**src/rtl/pipe_hazard_ctrl_if.sv**
```systemverilog
// -----------------------------------------------------------------------------
// pipe_hazard_ctrl_if
//
// Bundle between the ID stage / pipeline front end and the hazard controller.
//
// Signals (direction given from the controller's point of view):
//   start, halt_req          in   run/halt requests
//   id_valid                 in   ID holds a real instruction
//   id_rs1, id_rs2           in   ID source register addresses
//   id_use_rs1, id_use_rs2   in   the instruction reads the corresponding source
//   id_wreg_en, id_wreg      in   destination register write enable / address
//   pc_en                    out  PC may advance
//   ifid_en                  out  IF/ID register may load
//   idex_bubble              out  ID/EX loads a NOP
//   stall                    out  hazard stall active this cycle
//   state                    out  0 IDLE, 1 RUN, 2 DRAIN, 3 HALTED
//   halted                   out  state is HALTED
//   stall_cnt                out  saturating count of hazard-stall cycles
//
// Modports: master = pipeline side driving requests and ID fields,
//           slave  = the hazard controller.
// -----------------------------------------------------------------------------
interface pipe_hazard_ctrl_if #(
    parameter int unsigned REG_AW = 3
);
    logic              start;
    logic              halt_req;
    logic              id_valid;
    logic [REG_AW-1:0] id_rs1;
    logic [REG_AW-1:0] id_rs2;
    logic              id_use_rs1;
    logic              id_use_rs2;
    logic              id_wreg_en;
    logic [REG_AW-1:0] id_wreg;

    logic              pc_en;
    logic              ifid_en;
    logic              idex_bubble;
    logic              stall;
    logic [1:0]        state;
    logic              halted;
    logic [15:0]       stall_cnt;

    modport master (
        output start, halt_req, id_valid, id_rs1, id_rs2, id_use_rs1, id_use_rs2,
               id_wreg_en, id_wreg,
        input  pc_en, ifid_en, idex_bubble, stall, state, halted, stall_cnt
    );

    modport slave (
        input  start, halt_req, id_valid, id_rs1, id_rs2, id_use_rs1, id_use_rs2,
               id_wreg_en, id_wreg,
        output pc_en, ifid_en, idex_bubble, stall, state, halted, stall_cnt
    );
endinterface

```
**src/rtl/pipe_hazard_ctrl.sv**
```systemverilog
// -----------------------------------------------------------------------------
// pipe_hazard_ctrl
//
// Pipeline sequencing and RAW-hazard controller for a 5-stage core. A shadow
// scoreboard mirrors the destination registers of the instructions in EX, M
// and WB; an ID instruction whose used sources match a pending write is held
// in IF/ID while bubbles are injected into ID/EX. A run/halt FSM starts the
// pipeline and drains it (DEPTH cycles of bubbles) before halting.
//
// Ports:
//   clk   in   rising-edge clock
//   rst   in   synchronous active-high reset
//   bus   slave modport of pipe_hazard_ctrl_if (requests, ID fields, controls)
//
// Parameters:
//   REG_AW     register address width; must match the interface's REG_AW
//   DEPTH      write-pending stages after ID (sb[0]=EX ... sb[DEPTH-1]=WB)
//   WB_BYPASS  1: write-through register file, WB entry excluded from compare
// -----------------------------------------------------------------------------
module pipe_hazard_ctrl #(
    parameter int unsigned REG_AW    = 3,
    parameter int unsigned DEPTH     = 3,
    parameter bit          WB_BYPASS = 1'b0
) (
    input  logic                 clk,
    input  logic                 rst,
    pipe_hazard_ctrl_if.slave    bus
);

    // Number of scoreboard entries that take part in the hazard compare.
    localparam int unsigned CmpDepth = WB_BYPASS ? DEPTH - 1 : DEPTH;
    // Drain counter only has to hold DEPTH-1.
    localparam int unsigned CntW     = (DEPTH > 1) ? $clog2(DEPTH) : 1;

    typedef enum logic [1:0] {
        StIdle   = 2'd0,
        StRun    = 2'd1,
        StDrain  = 2'd2,
        StHalted = 2'd3
    } state_e;

    state_e            state_q;
    logic              halted_q;
    logic [CntW-1:0]   drain_cnt_q;
    logic [15:0]       stall_cnt_q;

    // Scoreboard: one {wen, waddr} entry per write-pending stage.
    logic [DEPTH-1:0]  sb_wen_q;
    logic [REG_AW-1:0] sb_waddr_q [DEPTH];

    logic run;
    logic hit_rs1;
    logic hit_rs2;
    logic hazard;
    logic issue;
    logic stall;
    logic shift_en;

    // -------------------------------------------------------------------------
    // Hazard detection. Register 0 is treated like any other register.
    // -------------------------------------------------------------------------
    always_comb begin
        hit_rs1 = 1'b0;
        hit_rs2 = 1'b0;
        for (int k = 0; k < int'(CmpDepth); k++) begin
            if (sb_wen_q[k] && (sb_waddr_q[k] == bus.id_rs1)) begin
                hit_rs1 = 1'b1;
            end
            if (sb_wen_q[k] && (sb_waddr_q[k] == bus.id_rs2)) begin
                hit_rs2 = 1'b1;
            end
        end
    end

    assign run      = (state_q == StRun);
    assign hazard   = run && bus.id_valid &&
                      ((bus.id_use_rs1 && hit_rs1) || (bus.id_use_rs2 && hit_rs2));
    // halt_req wins over both issue and hazard: the front end freezes and the
    // stalled cycle is not counted.
    assign issue    = run && bus.id_valid && !hazard && !bus.halt_req;
    assign stall    = hazard && !bus.halt_req;
    assign shift_en = (state_q == StRun) || (state_q == StDrain);

    // -------------------------------------------------------------------------
    // Outputs. Front end advances only in RUN with neither hazard nor halt;
    // everything that does not issue becomes a bubble in ID/EX.
    // -------------------------------------------------------------------------
    assign bus.pc_en       = run && !hazard && !bus.halt_req;
    assign bus.ifid_en     = run && !hazard && !bus.halt_req;
    assign bus.idex_bubble = !issue;
    assign bus.stall       = stall;
    assign bus.state       = state_q;
    assign bus.halted      = halted_q;
    assign bus.stall_cnt   = stall_cnt_q;

    // -------------------------------------------------------------------------
    // Run/halt FSM, drain counter, stall counter and scoreboard.
    // -------------------------------------------------------------------------
    always_ff @(posedge clk) begin
        if (rst) begin
            state_q     <= StIdle;
            halted_q    <= 1'b0;
            drain_cnt_q <= '0;
            stall_cnt_q <= '0;
            sb_wen_q    <= '0;
            for (int k = 0; k < int'(DEPTH); k++) begin
                sb_waddr_q[k] <= '0;
            end
        end else begin
            case (state_q)
                StIdle: begin
                    if (bus.start) begin
                        state_q     <= StRun;
                        stall_cnt_q <= '0;
                    end
                end
                StRun: begin
                    if (bus.halt_req) begin
                        state_q     <= StDrain;
                        drain_cnt_q <= CntW'(DEPTH - 1);
                    end
                end
                StDrain: begin
                    // DEPTH drain cycles flush every pending write out of WB.
                    if (drain_cnt_q == '0) begin
                        state_q  <= StHalted;
                        halted_q <= 1'b1;
                    end else begin
                        drain_cnt_q <= drain_cnt_q - 1'b1;
                    end
                end
                StHalted: begin
                    // Resume keeps the frozen IF/ID contents and the stall count.
                    if (bus.start) begin
                        state_q  <= StRun;
                        halted_q <= 1'b0;
                    end
                end
                default: begin
                    state_q  <= StIdle;
                    halted_q <= 1'b0;
                end
            endcase

            // stall only occurs in RUN, so this never collides with the clear
            // on start in IDLE.
            if (stall && (stall_cnt_q != 16'hFFFF)) begin
                stall_cnt_q <= stall_cnt_q + 16'd1;
            end

            if (shift_en) begin
                for (int k = int'(DEPTH) - 1; k > 0; k--) begin
                    sb_wen_q[k]   <= sb_wen_q[k-1];
                    sb_waddr_q[k] <= sb_waddr_q[k-1];
                end
                sb_wen_q[0]   <= issue ? bus.id_wreg_en : 1'b0;
                sb_waddr_q[0] <= issue ? bus.id_wreg : '0;
            end
        end
    end

endmodule

```
**src/flat_wrapper.sv**
```systemverilog
// flat-port wrapper written by rule: the top's interface ports become plain ports
module pipe_hazard_ctrl_flat 
#(
    parameter int unsigned REG_AW    = 3,
    parameter int unsigned DEPTH     = 3,
    parameter bit          WB_BYPASS = 1'b0
)
  (clk, rst, bus_start, bus_halt_req, bus_id_valid, bus_id_rs1, bus_id_rs2, bus_id_use_rs1, bus_id_use_rs2, bus_id_wreg_en, bus_id_wreg, bus_pc_en, bus_ifid_en, bus_idex_bubble, bus_stall, bus_state, bus_halted, bus_stall_cnt);
  pipe_hazard_ctrl_if #(.REG_AW(REG_AW)) bus_i ();
  input  logic clk;
  input  logic rst;
  input wire logic [$bits(bus_i.start)-1:0] bus_start;
  input wire logic [$bits(bus_i.halt_req)-1:0] bus_halt_req;
  input wire logic [$bits(bus_i.id_valid)-1:0] bus_id_valid;
  input wire logic [$bits(bus_i.id_rs1)-1:0] bus_id_rs1;
  input wire logic [$bits(bus_i.id_rs2)-1:0] bus_id_rs2;
  input wire logic [$bits(bus_i.id_use_rs1)-1:0] bus_id_use_rs1;
  input wire logic [$bits(bus_i.id_use_rs2)-1:0] bus_id_use_rs2;
  input wire logic [$bits(bus_i.id_wreg_en)-1:0] bus_id_wreg_en;
  input wire logic [$bits(bus_i.id_wreg)-1:0] bus_id_wreg;
  output wire logic [$bits(bus_i.pc_en)-1:0] bus_pc_en;
  output wire logic [$bits(bus_i.ifid_en)-1:0] bus_ifid_en;
  output wire logic [$bits(bus_i.idex_bubble)-1:0] bus_idex_bubble;
  output wire logic [$bits(bus_i.stall)-1:0] bus_stall;
  output wire logic [$bits(bus_i.state)-1:0] bus_state;
  output wire logic [$bits(bus_i.halted)-1:0] bus_halted;
  output wire logic [$bits(bus_i.stall_cnt)-1:0] bus_stall_cnt;
  assign bus_i.start = bus_start;
  assign bus_i.halt_req = bus_halt_req;
  assign bus_i.id_valid = bus_id_valid;
  assign bus_i.id_rs1 = bus_id_rs1;
  assign bus_i.id_rs2 = bus_id_rs2;
  assign bus_i.id_use_rs1 = bus_id_use_rs1;
  assign bus_i.id_use_rs2 = bus_id_use_rs2;
  assign bus_i.id_wreg_en = bus_id_wreg_en;
  assign bus_i.id_wreg = bus_id_wreg;
  assign bus_pc_en = bus_i.pc_en;
  assign bus_ifid_en = bus_i.ifid_en;
  assign bus_idex_bubble = bus_i.idex_bubble;
  assign bus_stall = bus_i.stall;
  assign bus_state = bus_i.state;
  assign bus_halted = bus_i.halted;
  assign bus_stall_cnt = bus_i.stall_cnt;
  pipe_hazard_ctrl #(.REG_AW(REG_AW), .DEPTH(DEPTH), .WB_BYPASS(WB_BYPASS)) u_core (.clk(clk), .rst(rst), .bus(bus_i));
endmodule
```
**config.mk**
```make
export PLATFORM = ihp-sg13g2
export DESIGN_NAME = pipe_hazard_ctrl_flat
export DESIGN_NICKNAME = d
export VERILOG_FILES = /design/src/rtl/pipe_hazard_ctrl_if.sv /design/src/rtl/pipe_hazard_ctrl.sv /design/src/flat_wrapper.sv
export SDC_FILE = /design/constraint.sdc
export NUM_CORES = 1
export LEC_CHECK = 0
export ABC_AREA = 1
export ABC_CLOCK_PERIOD_IN_PS = 1900
export BUFFER_PORTS_ARGS = -buffer_cell sg13g2_buf_1
export CAP_MARGIN = 20
export CORE_UTILIZATION = 50
export DETAILED_ROUTE_END_ITERATION = 8
export GPL_TIMING_DRIVEN = 0
export PLACE_DENSITY = 0.79
export SLEW_MARGIN = 15
export SYNTH_ARGS = -nofsm -noshare
export SYNTH_HDL_FRONTEND = slang
export SYNTH_SLANG_ARGS = --single-unit
```
**constraint.sdc**
```tcl
create_clock -name clk -period 1.9 [get_ports clk]
set_input_delay 0.095 -clock clk [delete_from_list [all_inputs] [get_ports clk]]
set_output_delay 0.095 -clock clk [all_outputs]
set_load 0.02 [all_outputs]
```
# Word level (Yosys, flattened, before mapping)
# Memory sizes are Yosys's and may differ from the RTL's.
# Cells that the tools add are included.
word_totals:
  reg_bits: 24
  ramBits: 9
  in_bits: 17
  output_inout_bits: 23
  wordCells: 86
  n_memories: 1
memory_table:
  columns: ["name", "depth", "word_bits", "read_ports", "rd_ports_with_merged_regs", "wr", "line", "source"]
  rows:
  - ["u_core.sb_waddr_q", 3, 3, 3, 0, 3, "pipe_hazard_ctrl.sv:49", "logic [REG_AW-1:0] sb_waddr_q [DEPTH];"]
op_classes:
  add_sub_neg: 2
  n_eq_ne: 15
  n_mux: 28
  bitwise: 3
  reduce_logical: 32
ops:
  columns: ["cell", "count"]
  rows:
  - ["16-bit 2-to-1 mux", 3]
  - ["3-bit == test", 6]
  - ["16-bit by 1-bit adder with 16-bit output, second input constant", 1]
  - ["1-bit logical AND", 16]
  - ["16-bit != test, second input constant", 1]
  - ["1-bit 2-to-1 mux", 14]
  - ["3-bit 2-to-1 mux", 4]
  - ["3-bit AND reduction", 3]
  - ["2-bit 2-to-1 mux", 4]
  - ["2-bit != test, second input constant", 4]
  - ["2-bit nonzero test", 4]
  - ["2-bit case mux with 3 select lines", 1]
  - ["2-bit == test, second input constant", 2]
  - ["2-bit zero test", 2]
  - ["2-bit case mux with 2 select lines", 1]
  - ["1-bit zero test", 3]
  - ["1-bit OR", 3]
  - ["2-bit by 1-bit == test with 1-bit output, second input constant", 1]
  - ["1-bit logical OR", 2]
  - ["2-bit by 1-bit != test with 1-bit output, second input constant", 1]
  - ["1-bit case mux with 2 select lines", 1]
  - ["2-bit AND reduction", 1]
  - ["2-bit OR reduction", 1]
  - ["2-bit by 1-bit subtractor with 2-bit output, second input constant", 1]

# Depth between registers and ports, before layout
# Gate-level depths: netlist (run 1).
logic_depth:
  ltp_word: 13
  mapped_depth: 14

# Worst setup path after synthesis (run 1)
# OpenSTA, ideal clock, no wires.
synth_path:
  path_kind: "register to register"
  start: "register u_core.stall_cnt_q[0], in the netlist u_core.bus.stall_cnt[0]"
  end: "register u_core.stall_cnt_q[9], in the netlist u_core.bus.stall_cnt[9]"
  setup_ps: 126
  arrival_time_ps: 1638
  required_time_ps: 1774
  setup_slack_ps: 136
  stages_incl_launch_ff: 12
  period_less_slack_ps: 1764
  path_cell_list: "dfrbpq_1 nand2_2 nor3_2 nand4_1 nor3_2 nand4_1 nor3_2 nand3_1 nand2_2 buf_8 nand3_1 a21oi_1"
synth_between:
  elab_chain_cells: 4
synth_lines:
  columns: ["item", "line", "source"]
  rows:
  - ["start: declaration", "pipe_hazard_ctrl.sv:45", "logic [15:0] stall_cnt_q;"]
  - ["start signal: assignment", "pipe_hazard_ctrl.sv:148", "stall_cnt_q <= stall_cnt_q + 16'd1;"]
  - ["parallel branches: the longest is 4 deep, another holds 16-bit by 1-bit adder with 16-bit output", null, null]
# Parallel ways; which one is timed is not known.
# A chain may end at the register's enable or synchronous reset.

# Final worst setup path (run 1)
layout_path:
  start: "register u_core.stall_cnt_q[1], in the netlist u_core.bus.stall_cnt[1]"
  end: "register u_core.stall_cnt_q[13], in the netlist u_core.bus.stall_cnt[13]"
# The elaborated chain is that of the path after synthesis.

==> impl_metrics.csv, run 1 <==
group,metric,value,unit
outcome,outcome,"complete, no violations",
global_route,grt_max_degree,9,
sta,timing.final.max_slew_violations,0,
power_and_ir_drop,finalPower,1.45,mW
clocking,cts.reportedPaths.clkPinSlew,40,ps
clocking,cts.root.buffer_cell,"buf_4",
sta,tns,0,ps
sta,fmax,544,MHz
detailed_routing,drt_iter0_markers,155,
global_route,gr_busiest_metal,"Metal2",
detailed_routing,ant_nets,0,
clocking,cts_buffers,9,
floorplanning,initial_utilization,52.9,%
min_path,hp-start,"bus_id_wreg[1]",
sta,timing_hold_violations_final,0,
global_route,number_of_antenna_violations_at_the_first_check_in_global_routing,0,
floorplanning,core-area,6590,µm²
setup_path,crit_cells,13,
global_route,grt_util_metal3,10.4,%
sta,fanout_violations,0,
detailed_routing,wl_metal4,304,µm
placement,place_congestion,0.467,
setup_path,timing_worst_setup_path_type,"reg -> reg",
floorplanning,floorplan.die_area,14000,µm²
finish,nNetsFinal,363,
global_route,gr-usage-all-layers,7.22,%
floorplanning,floorplan.io_pins,40,
sta,timing.slew.headroom,92.1,%
power_and_ir_drop,p_per_area,333,nW/µm²
finish,syn_to_final_growth,25.0,%
power_and_ir_drop,power.ir.vdd_worst,0.00244,V
setup_path,cp_data_required_time,1990,ps
setup_path,r2r-start,"u_core.bus.stall_cnt[1]$_SDFFE_PP0P_",
placement,dp_worst_setup_slack,-358,ps
setup_path,crit_chain,"nand2_2 -> nor3_2 -> nand4_1 -> nor3_2 -> nand4_1 -> nor3_2 -> nand3_1 -> buf_1 -> nand2_2 -> buf_8 -> buf_4 -> nand3_1 -> a21oi_1",
setup_path,timing.critical_path.from_type,"register",
logic_synthesis,yosysUniqueCellTypes,23,
min_path,hold_path_depth,3,
clocking,worst_skew_pair.late_latency,220,ps
finish,seq_area,1620,µm²
logic_synthesis,synth_area_per_cell,14.5,µm²
clocking,cts_hold_buffers,0,
logic_synthesis,synthTopCellsByCount,"nand3_1, dfrbpq_1, inv_1",
logic_synthesis,post-synth-top-area-cell,"dfrbpq_1",
finish,diodes,0,
floorplanning,die_y,119,µm
floorplanning,n_tap_cell,0,
min_path,classification_of_the_worst_slack_hold_path,"in -> reg",
finish,postLayoutCoreUtil,66.1,%
finish,share_of_cells_above_drive_strength_1,5.98,%
setup_path,worstSetupStartpoint,"u_core.bus.stall_cnt[1]$_SDFFE_PP0P_",
sta,timing.final.crit_share,96.7,%
logic_synthesis,synth_seq_cells,33,
detailed_routing,dr.pass1.iters,4,
detailed_routing,wl_metal3,2820,µm
logic_synthesis,synth.yosys.seq_area_share,46.4,%
detailed_routing,drcViolationCount,0,
setup_path,critical_path.n_buffers_inverters,3,
logic_synthesis,synth_most_common_cell,"nand3_1",
sta,setup_slack,63.2,ps
global_route,first_global_vias,1862,
setup_path,crit_fanout,8,
logic_synthesis,synth_largest_type_area_fraction,46.4,%
placement,place_hpwl,5320,µm
sta,finalSetupViolCount,0,
setup_path,critical-path-top-cell-by-count,"nor3_2",
setup_path,timing.critical_path.slowest_cell_delay,210,ps
clocking,clock_tree.htree_level_count,3,
sta,min_period,1840,ps
finish,finish.cell_count_without_fillers,351,
detailed_routing,route.detailed.wl_per_inst,20.2,µm
logic_synthesis,netlist_top_cells_area,"dfrbpq_1, nand3_1, xnor2_1",
sta,fin_skew,5.65,ps
detailed_routing,vias_per_cell,5.31,
detailed_routing,detailroute.via_count,1865,
logic_synthesis,ys.warnings.count,1,
detailed_routing,totalWireLength,7080,µm
sta,worstMarginPinSlew,198,ps
setup_path,cp_data_arrival_time,1920,ps
clocking,max-clock-path-buffers,2,
placement,placed_cells,320,
power_and_ir_drop,p_leak,151,nW
clocking,tritoncts_clock_tree,"done",
logic_synthesis,dominantRegCellSynth,"dfrbpq_1",
floorplanning,die_w,119,µm
global_route,gr-usage-metal4,0,%
logic_synthesis,synth.cell_area,3490,µm²
clocking,cts.sinks,33,
setup_path,cpMaxStageDelayCell,"dfrbpq_2",
flow_run,drv.max_cap_violation_count,0,
placement,portBuffers,39,
finish,num-fill-cells,364,
setup_path,cp-end-kind,"register",
global_route,overflow,0,
detailed_routing,wirelength_metal2,3960,µm
logic_synthesis,syn_inst,241,
global_route,grt_util_metal2,19.7,%
setup_path,ff2ff_path_depth,13,
finish,multi_input_area,1600,µm²
floorplanning,rows,21,
setup_path,worst_path_dominant_cell_family,"simple AND/OR/NAND/NOR gates",
global_route,grt_first_pass_wirelength,11200,µm
[power breakdown]
part	switching [mW]	internal [mW]
sequential	0.00841	0.958
combinational	0.0901	0.0388
clock	0.173	0.184
[layout make-up]
class,instances,area share (%)
Sequential cell,33,37.2
Tie cell,33,5.49
Buffer,9,1.87
Clock inverter,7,0.874
Inverter,33,4.12
Clock buffer,9,3.00
Multi-Input combinational cell,165,36.7
Timing Repair Buffer,62,10.7
[logic make-up after synthesis]
kind of cell           after synthesis  share of synthesized area (%)
AND/OR/NAND/NOR                     97                           24.8
AO/OA/AOI/OAI                       47                           12.4
buffers and inverters               42                           7.49
flip-flops                          33                           46.4
XOR/XNOR                            21                           8.74
other                                1                          0.208
[worst paths after layout]
| kind | to | slack [ps] |
|---|---|---|
| max | u_core.bus.stall_cnt[13]$_SDFFE_PP0P_ | 60 |
| min | u_core.sb_waddr_q[0][1]$_SDFFCE_PN0P_ | 40 |
| max reg2reg | u_core.bus.stall_cnt[13]$_SDFFE_PP0P_ | 60 |
| min reg2reg | u_core.bus.stall_cnt[0]$_SDFFE_PP0P_ | 310 |
[metrics by stage]
step	hold slack (ps)	instance area (µm²)
6_report	44.4	4360
5_1_grt	20.6	4360
4_1_cts	30.4	4280
3_5_place_dp	266	4060
3_3_place_gp	259	4000
2_1_floorplan	194	3720
[per-layer routing]
layer / vias up / part of all wire (%)
Metal2: 800 / 56
Metal4: 0 / 4.3
Metal1: 1009 / -
Metal3: 56 / 40
Metal5: - / 0
[layout by cell type, fill, tap and decap left out, types with 2 or more instances in the layout]
master / instances
dfrbpq_1: 29
inv_1: 40
a21oi_1: 27
nand2b_1: 6
nand3_1: 36
nor3_2: 3
nand2_1: 24
nor2_1: 10
buf_1: 68
tiehi: 33
xnor2_1: 18
dfrbpq_2: 4
nor2b_1: 4
nand2_2: 2
xor2_1: 3
o21ai_1: 18
buf_4: 11
nand4_1: 8
[what timing repair did]
item	4_1_cts	5_1_grt
resized for setup	2	6
setup endpoints to repair	15	13
setup buffers	6	9
pin swaps	5	6
[flip-flops by register name, summed over array words and instances (netlist names)]
register	count
u_core.bus.stall_cnt	16
u_core.bus.state	2
u_core.sb_wen_q	3
u_core.bus.halted	1
u_core.sb_waddr_q	9
u_core.drain_cnt_q	2
[worst register-to-register path, stage delays in order, from the launching register on]
cell	delay, ps
dfrbpq_2	210
nand2_2	80
nor3_2	90
nand4_1	180
nor3_2	160
nand4_1	180
nor3_2	140
nand3_1	130
buf_1	110
nand2_2	60
buf_8	90
buf_4	100
nand3_1	90
a21oi_1	80
No activity file was read; power rests on OpenSTA's default activity.
==> run 2, diff against run 1 <==
--- a/config.mk
+++ b/config.mk
@@ -6,7 +6,7 @@
 export NUM_CORES = 1
 export LEC_CHECK = 0
 export ABC_AREA = 1
-export ABC_CLOCK_PERIOD_IN_PS = 1900
+export ABC_CLOCK_PERIOD_IN_PS = 2100
 export BUFFER_PORTS_ARGS = -buffer_cell sg13g2_buf_1
 export CAP_MARGIN = 20
 export CORE_UTILIZATION = 50
==> constraint.sdc (replaced) <==
create_clock -name clk -period 2.1 [get_ports clk]
set_input_delay 0.105 -clock clk [delete_from_list [all_inputs] [get_ports clk]]
set_output_delay 0.105 -clock clk [all_outputs]
set_load 0.02 [all_outputs]
==> run 2 against run 1 <==
Worst hold slack better by 7.6 ps; clock-buffer cell count unchanged; worst setup slack better by 48 ps; global-route usage down 0.073 points; first-iteration DRC count down 12%; largest cell class unchanged.
==> impl_metrics.csv, run 2 (synthesis results as in run 1) <==
group,metric,value,unit
clocking,max-clock-path-buffers,2,
global_route,number_of_antenna_violations_at_the_first_check_in_global_routing,0,
floorplanning,die_w,119,µm
sta,timing_hold_violations_final,0,
sta,finalSetupViolCount,0,
sta,timing.final.max_slew_violations,0,
detailed_routing,drt_iter0_markers,137,
min_path,classification_of_the_worst_slack_hold_path,"in -> reg",
global_route,first_global_vias,1859,
floorplanning,initial_utilization,52.9,%
floorplanning,n_tap_cell,0,
detailed_routing,wl_metal3,2820,µm
power_and_ir_drop,p_leak,155,nW
sta,fanout_violations,0,
global_route,gr-usage-all-layers,7.15,%
detailed_routing,wl_metal4,177,µm
floorplanning,floorplan.die_area,14000,µm²
setup_path,reg2reg_end,"u_core.bus.stall_cnt[13]$_SDFFE_PP0P_",
placement,place_hpwl,5320,µm
min_path,worst_hold_path.endpoint,"u_core.sb_waddr_q[0][1]$_SDFFCE_PN0P_",
sta,fin_skew,6.86,ps
floorplanning,floorplan.io_pins,40,
finish,postLayoutCoreUtil,64.9,%
finish,layout.cells.most_common,"buf_1",
clocking,cts_hold_buffers,0,
setup_path,r2r-start,"u_core.bus.stall_cnt[0]$_SDFFE_PP0P_",
clocking,cts.sinks,33,
power_and_ir_drop,power.ir.vdd_worst,0.00276,V
detailed_routing,vias_per_cell,5.25,
clocking,cts.root.buffer_cell,"buf_4",
sta,worstMarginPinSlew,200,ps
sta,fmax,503,MHz
clocking,tritoncts_clock_tree,"done",
finish,diodes,0,
floorplanning,rows,21,
sta,min_period,1990,ps
global_route,grt_max_degree,9,
finish,max_reg_flops,16,
global_route,grt_first_pass_wirelength,11100,µm
min_path,hold_path_depth,3,
detailed_routing,ant_nets,0,
flow_run,drv.max_cap_violation_count,0,
setup_path,r2r_setup_slack,110,ps
sta,timing.slew.headroom,92.0,%
finish,syn_to_final_growth,22.7,%
finish,finish.cell_count_without_fillers,343,
clocking,cts.reportedPaths.clkPinSlew,40,ps
finish,nNetsFinal,355,
placement,placed_cells,320,
clocking,worst_skew_pair.late_latency,220,ps
detailed_routing,totalWireLength,6830,µm
detailed_routing,drcViolationCount,0,
finish,final_cell_mix,"buf_1, inv_1, nand3_1, dfrbpq_1, tiehi",
floorplanning,die_y,119,µm
setup_path,ff2ff_path_depth,12,
setup_path,timing.critical_path.from_type,"register",
clocking,clock_tree.htree_level_count,3,
sta,timing.final.crit_share,94.7,%
setup_path,crit_fanout,8,
outcome,outcome,"complete, no violations",
floorplanning,core-area,6590,µm²
setup_path,cp_data_arrival_time,2080,ps
setup_path,cp_data_required_time,2190,ps
placement,place_congestion,0.467,
clocking,cts_buffers,9,
global_route,overflow,0,
detailed_routing,route.detailed.wl_per_inst,19.9,µm
min_path,hp-start,"bus_id_wreg[1]",
finish,share_of_cells_above_drive_strength_1,4.37,%
setup_path,cp-end-kind,"register",
sta,setup_slack,112,ps
sta,hold_ws,52.0,ps
placement,portBuffers,39,
detailed_routing,detailroute.via_count,1800,
setup_path,timing_worst_setup_path_type,"reg -> reg",
detailed_routing,wirelength_metal2,3830,µm
placement,dp_worst_setup_slack,-158,ps
power_and_ir_drop,p_per_area,308,nW/µm²
detailed_routing,dr.pass1.iters,4,
==> run 2: per-stage QoR <==
stage / cell area, µm² / total power [mW] / TNS (ps)
floorplan: 3720 / 0.956 / 0
global placement: 4000 / 0.990 / 0
detailed placement: 4060 / 0.999 / -1190
CTS: 4250 / 1.32 / 0
global route: 4280 / 1.37 / -11.7
finish: 4280 / 1.32 / 0
==> run 2: what timing repair did <==
action                                  CTS  global route
gates cloned                              0             0
endpoints found under the setup margin   11            11
pin swaps                                 3             4
resized for setup                         0             0
hold endpoints to repair                  0             0
setup buffers                             3             4
==> run 2: cell type report <==
class                      instances  area (µm²)
sequential                        33        1620
tie                               33         240
clock inverter                     7        38.1
multi-input combinational        165        1600
fill                             372        2310
buffer                             9        81.6
clock buffer                       9         131
timing repair buffer              54         392
inverter                          33         180
==> run 2: metal layers <==
layer	track usage [%]	up-vias	part of all wire (%)
Metal1	-	991	-
Metal5	0	-	0
Metal2	19.4	775	56
Metal4	0	0	2.6
Metal3	10.3	34	41
==> run 2: how the worst max path moves through the flow <==
| stage | startpoint | endpoint | slack, ps | depth (start not counted) |
|---|---|---|---|---|
| after floorplan | u_core.bus.stall_cnt[0]$_SDFFE_PP0P_ | u_core.bus.stall_cnt[9]$_SDFFE_PP0P_ | 340 | 11 |
| after global placement | u_core.bus.stall_cnt[0]$_SDFFE_PP0P_ | u_core.bus.stall_cnt[10]$_SDFFE_PP0P_ | 90 | 11 |
| after detailed placement | u_core.bus.stall_cnt[0]$_SDFFE_PP0P_ | u_core.bus.stall_cnt[10]$_SDFFE_PP0P_ | -160 | 12 |
| after CTS | u_core.bus.stall_cnt[0]$_SDFFE_PP0P_ | u_core.bus.stall_cnt[13]$_SDFFE_PP0P_ | 10 | 12 |
| after global routing | u_core.bus.stall_cnt[0]$_SDFFE_PP0P_ | u_core.bus.stall_cnt[13]$_SDFFE_PP0P_ | -10 | 12 |
| final | u_core.bus.stall_cnt[0]$_SDFFE_PP0P_ | u_core.bus.stall_cnt[13]$_SDFFE_PP0P_ | 110 | 12 |
==> run 2: critical path: stages, from the launching register on <==
cell and delay, ps:
dfrbpq_1 240, nand2_2 90, nor3_2 110, nand4_1 170
nor3_2 190, nand4_1 190, nor3_2 120, nand3_1 150
nand2_2 120, buf_8 100, buf_1 160, nand3_1 120
a21oi_1 90
==> run 2: report_power, final <==
group | switching (mW) | internal [mW] | total, mW
combinational | 0.0810 | 0.0350 | 0.116
clock | 0.159 | 0.167 | 0.326
sequential | 0.00767 | 0.867 | 0.874
total | 0.248 | 1.07 | 1.32
==> run 3, diff against run 2 <==
--- a/config.mk
+++ b/config.mk
@@ -12,7 +12,7 @@
 export CORE_UTILIZATION = 50
 export DETAILED_ROUTE_END_ITERATION = 8
 export GPL_TIMING_DRIVEN = 0
-export PLACE_DENSITY = 0.79
+export PLACE_DENSITY = 0.85
 export SLEW_MARGIN = 15
 export SYNTH_ARGS = -nofsm -noshare
 export SYNTH_HDL_FRONTEND = slang
==> run 3 against run 2 <==
Worst setup slack got worse by 20 ps; first-iteration DRC count decreased by 13%; sequential cell count unchanged; die area is the same; power increased by 0.17%; clock skew is 1.3 ps lower; sequential share of layout area down 0.096 points; via count is 4.4% higher; critical endpoint unchanged.
==> impl_metrics.csv, run 3 (synthesis results as in run 1) <==
group,metric,value,unit
sta,tns,0,ps
finish,share_of_cells_above_drive_strength_1,4.94,%
floorplanning,initial_utilization,52.9,%
floorplanning,core-area,6590,µm²
detailed_routing,detailroute.via_count,1880,
global_route,first_global_vias,1807,
clocking,cts_hold_buffers,0,
sta,finalSetupViolCount,0,
power_and_ir_drop,p_per_area,307,nW/µm²
floorplanning,n_tap_cell,0,
sta,timing_hold_violations_final,0,
sta,min_period,2010,ps
detailed_routing,dr.pass1.iters,4,
power_and_ir_drop,power_frac_seq,66.3,%
sta,fanout_violations,0,
setup_path,ff2ff_path_depth,13,
detailed_routing,drcViolationCount,0,
clocking,cts.sinks,33,
global_route,grt_max_degree,9,
finish,diodes,0,
global_route,gr-usage-all-layers,7.38,%
setup_path,cp-end-kind,"register",
min_path,worst_hold_path.endpoint,"u_core.sb_waddr_q[0][0]$_SDFFCE_PN0P_",
detailed_routing,drt_iter0_markers,119,
power_and_ir_drop,p_int,1.07,mW
detailed_routing,ant_nets,0,
setup_path,cp_data_arrival_time,2100,ps
floorplanning,rows,21,
detailed_routing,totalWireLength,7120,µm
sta,timing.slew.headroom,92.5,%
setup_path,r2r-start,"u_core.bus.stall_cnt[0]$_SDFFE_PP0P_",
detailed_routing,vias_per_cell,5.47,
setup_path,reg2reg_end,"u_core.bus.stall_cnt[13]$_SDFFE_PP0P_",
clocking,cts.root.buffer_cell,"buf_4",
outcome,outcome,"complete, no violations",
setup_path,r2r_setup_slack,90,ps
power_and_ir_drop,switching_power_share_of_the_total,19.0,%
detailed_routing,route.detailed.wl_per_inst,20.7,µm
floorplanning,floorplan.die_area,14000,µm²
flow_run,drv.max_cap_violation_count,0,
setup_path,timing_worst_setup_path_type,"reg -> reg",
power_and_ir_drop,power.ir.vdd_worst,0.00286,V
power_and_ir_drop,p_leak,156,nW
setup_path,crit_fanout,8,
sta,timing.final.max_slew_violations,0,
clocking,worst_skew_pair.late_latency,220,ps
finish,nNetsFinal,356,
power_and_ir_drop,power_switching,0.250,mW
min_path,hold_path_depth,3,
finish,layout.cells.most_common,"buf_1",
sta,fin_skew,5.54,ps
power_and_ir_drop,finalPower,1.32,mW
sta,worstMarginPinSlew,187,ps
placement,portBuffers,39,
clocking,tritoncts_clock_tree,"done",
floorplanning,die_w,119,µm
finish,syn_to_final_growth,23.0,%
clocking,cts.reportedPaths.clkPinSlew,40,ps
clocking,clock_tree.htree_level_count,3,
finish,max_reg_flops,16,
min_path,hp-start,"bus_id_wreg[0]",
finish,final_cell_mix,"buf_1, inv_1, nand3_1, dfrbpq_1, tiehi",
sta,fmax,498,MHz
global_route,grt_first_pass_wirelength,11300,µm
clocking,cts_buffers,9,
finish,num-fill-cells,364,
power_and_ir_drop,clkPwrFrac,24.8,%
min_path,classification_of_the_worst_slack_hold_path,"in -> reg",
placement,place_congestion,0.468,
global_route,overflow,0,
setup_path,cp_data_required_time,2190,ps
sta,timing.final.crit_share,95.6,%
floorplanning,die_y,119,µm
setup_path,timing.critical_path.from_type,"register",
global_route,number_of_antenna_violations_at_the_first_check_in_global_routing,0,
power_and_ir_drop,combinationalPowerShare,8.9,%
clocking,max-clock-path-buffers,2,
floorplanning,floorplan.io_pins,40,
placement,place_hpwl,5430,µm
run 3: changes by cell type in the layout (fill, tap and decap cells not counted), sizes merged:
cell / change
buf: +1
run 3: per-layer routing:
layer,GRT usage [%],vias to the layer above,wire (µm)
Metal1,-,993,-
Metal2,21.5,811,3980
Metal3,9.48,72,2810
Metal4,0.102,4,325
Metal5,0,-,6
run 3: area by class of cell:
| type | instances | area [µm²] | area share, % |
|---|---|---|---|
| plain buffers | 9 | 81.6 | 1.90 |
| clock buffers | 9 | 131 | 3.04 |
| clock inverters | 7 | 38.1 | 0.888 |
| inverters | 33 | 180 | 4.19 |
| multi-input cells | 165 | 1600 | 37.3 |
| flip-flops and latches | 33 | 1620 | 37.7 |
| tie cells | 33 | 240 | 5.58 |
| repair buffers | 55 | 403 | 9.39 |
run 3: what timing repair did:
action,4_1_cts,5_1_grt
pin swaps,4,3
setup endpoints to repair,11,11
gates resized for setup,0,1
setup buffers,4,4
run 3: per-stage QoR:
stage / hold slack, ps / worst slack [ps] / std cells / area, µm² / util, %
after floorplan: 204 / 336 / 273 / 3720 / -
after global placement: 268 / 112 / 312 / 4000 / 60.7
after detailed placement: 277 / -209 / 320 / 4060 / 61.6
after CTS: 41.8 / 33.3 / 340 / 4260 / 64.6
after global routing: 42.0 / -42.0 / 344 / 4290 / 65.1
final: 52.9 / 91.4 / 344 / 4290 / 65.1
run 3: worst max-delay path, cell delays in order, from the launching register on:
cell      delay, ps
dfrbpq_1        250
nand2_2         110
nor3_2          180
nand4_1         140
buf_2           120
nor3_2          110
nand4_1         160
nor3_2          130
nand3_1         150
nand2_2         130
buf_8           110
buf_2           120
nand3_1          90
a21oi_1          90
run 3: how the worst max path moves through the flow:
stage	startpoint	end	slack, ps	depth (start not counted)
final	u_core.bus.stall_cnt[0]$_SDFFE_PP0P_	u_core.bus.stall_cnt[13]$_SDFFE_PP0P_	90	13
after global routing	u_core.bus.stall_cnt[0]$_SDFFE_PP0P_	u_core.bus.stall_cnt[14]$_SDFFE_PP0P_	-40	13
after CTS	u_core.bus.stall_cnt[0]$_SDFFE_PP0P_	u_core.bus.stall_cnt[13]$_SDFFE_PP0P_	30	12
after detailed placement	u_core.bus.stall_cnt[0]$_SDFFE_PP0P_	u_core.bus.stall_cnt[13]$_SDFFE_PP0P_	-210	12
after global placement	u_core.bus.stall_cnt[0]$_SDFFE_PP0P_	u_core.bus.stall_cnt[12]$_SDFFE_PP0P_	110	11
after floorplan	u_core.bus.stall_cnt[0]$_SDFFE_PP0P_	u_core.bus.stall_cnt[9]$_SDFFE_PP0P_	340	11
run 3: power groups by stage:
| stage | registers, mW | clock network, mW | logic [mW] |
|---|---|---|---|
| after floorplan | 0.887 | 0 | 0.0686 |
| after global placement | 0.884 | 0 | 0.106 |
| after detailed placement | 0.884 | 0 | 0.115 |
| after CTS | 0.874 | 0.332 | 0.116 |
| after global routing | 0.874 | 0.361 | 0.132 |
| final | 0.874 | 0.327 | 0.118 |
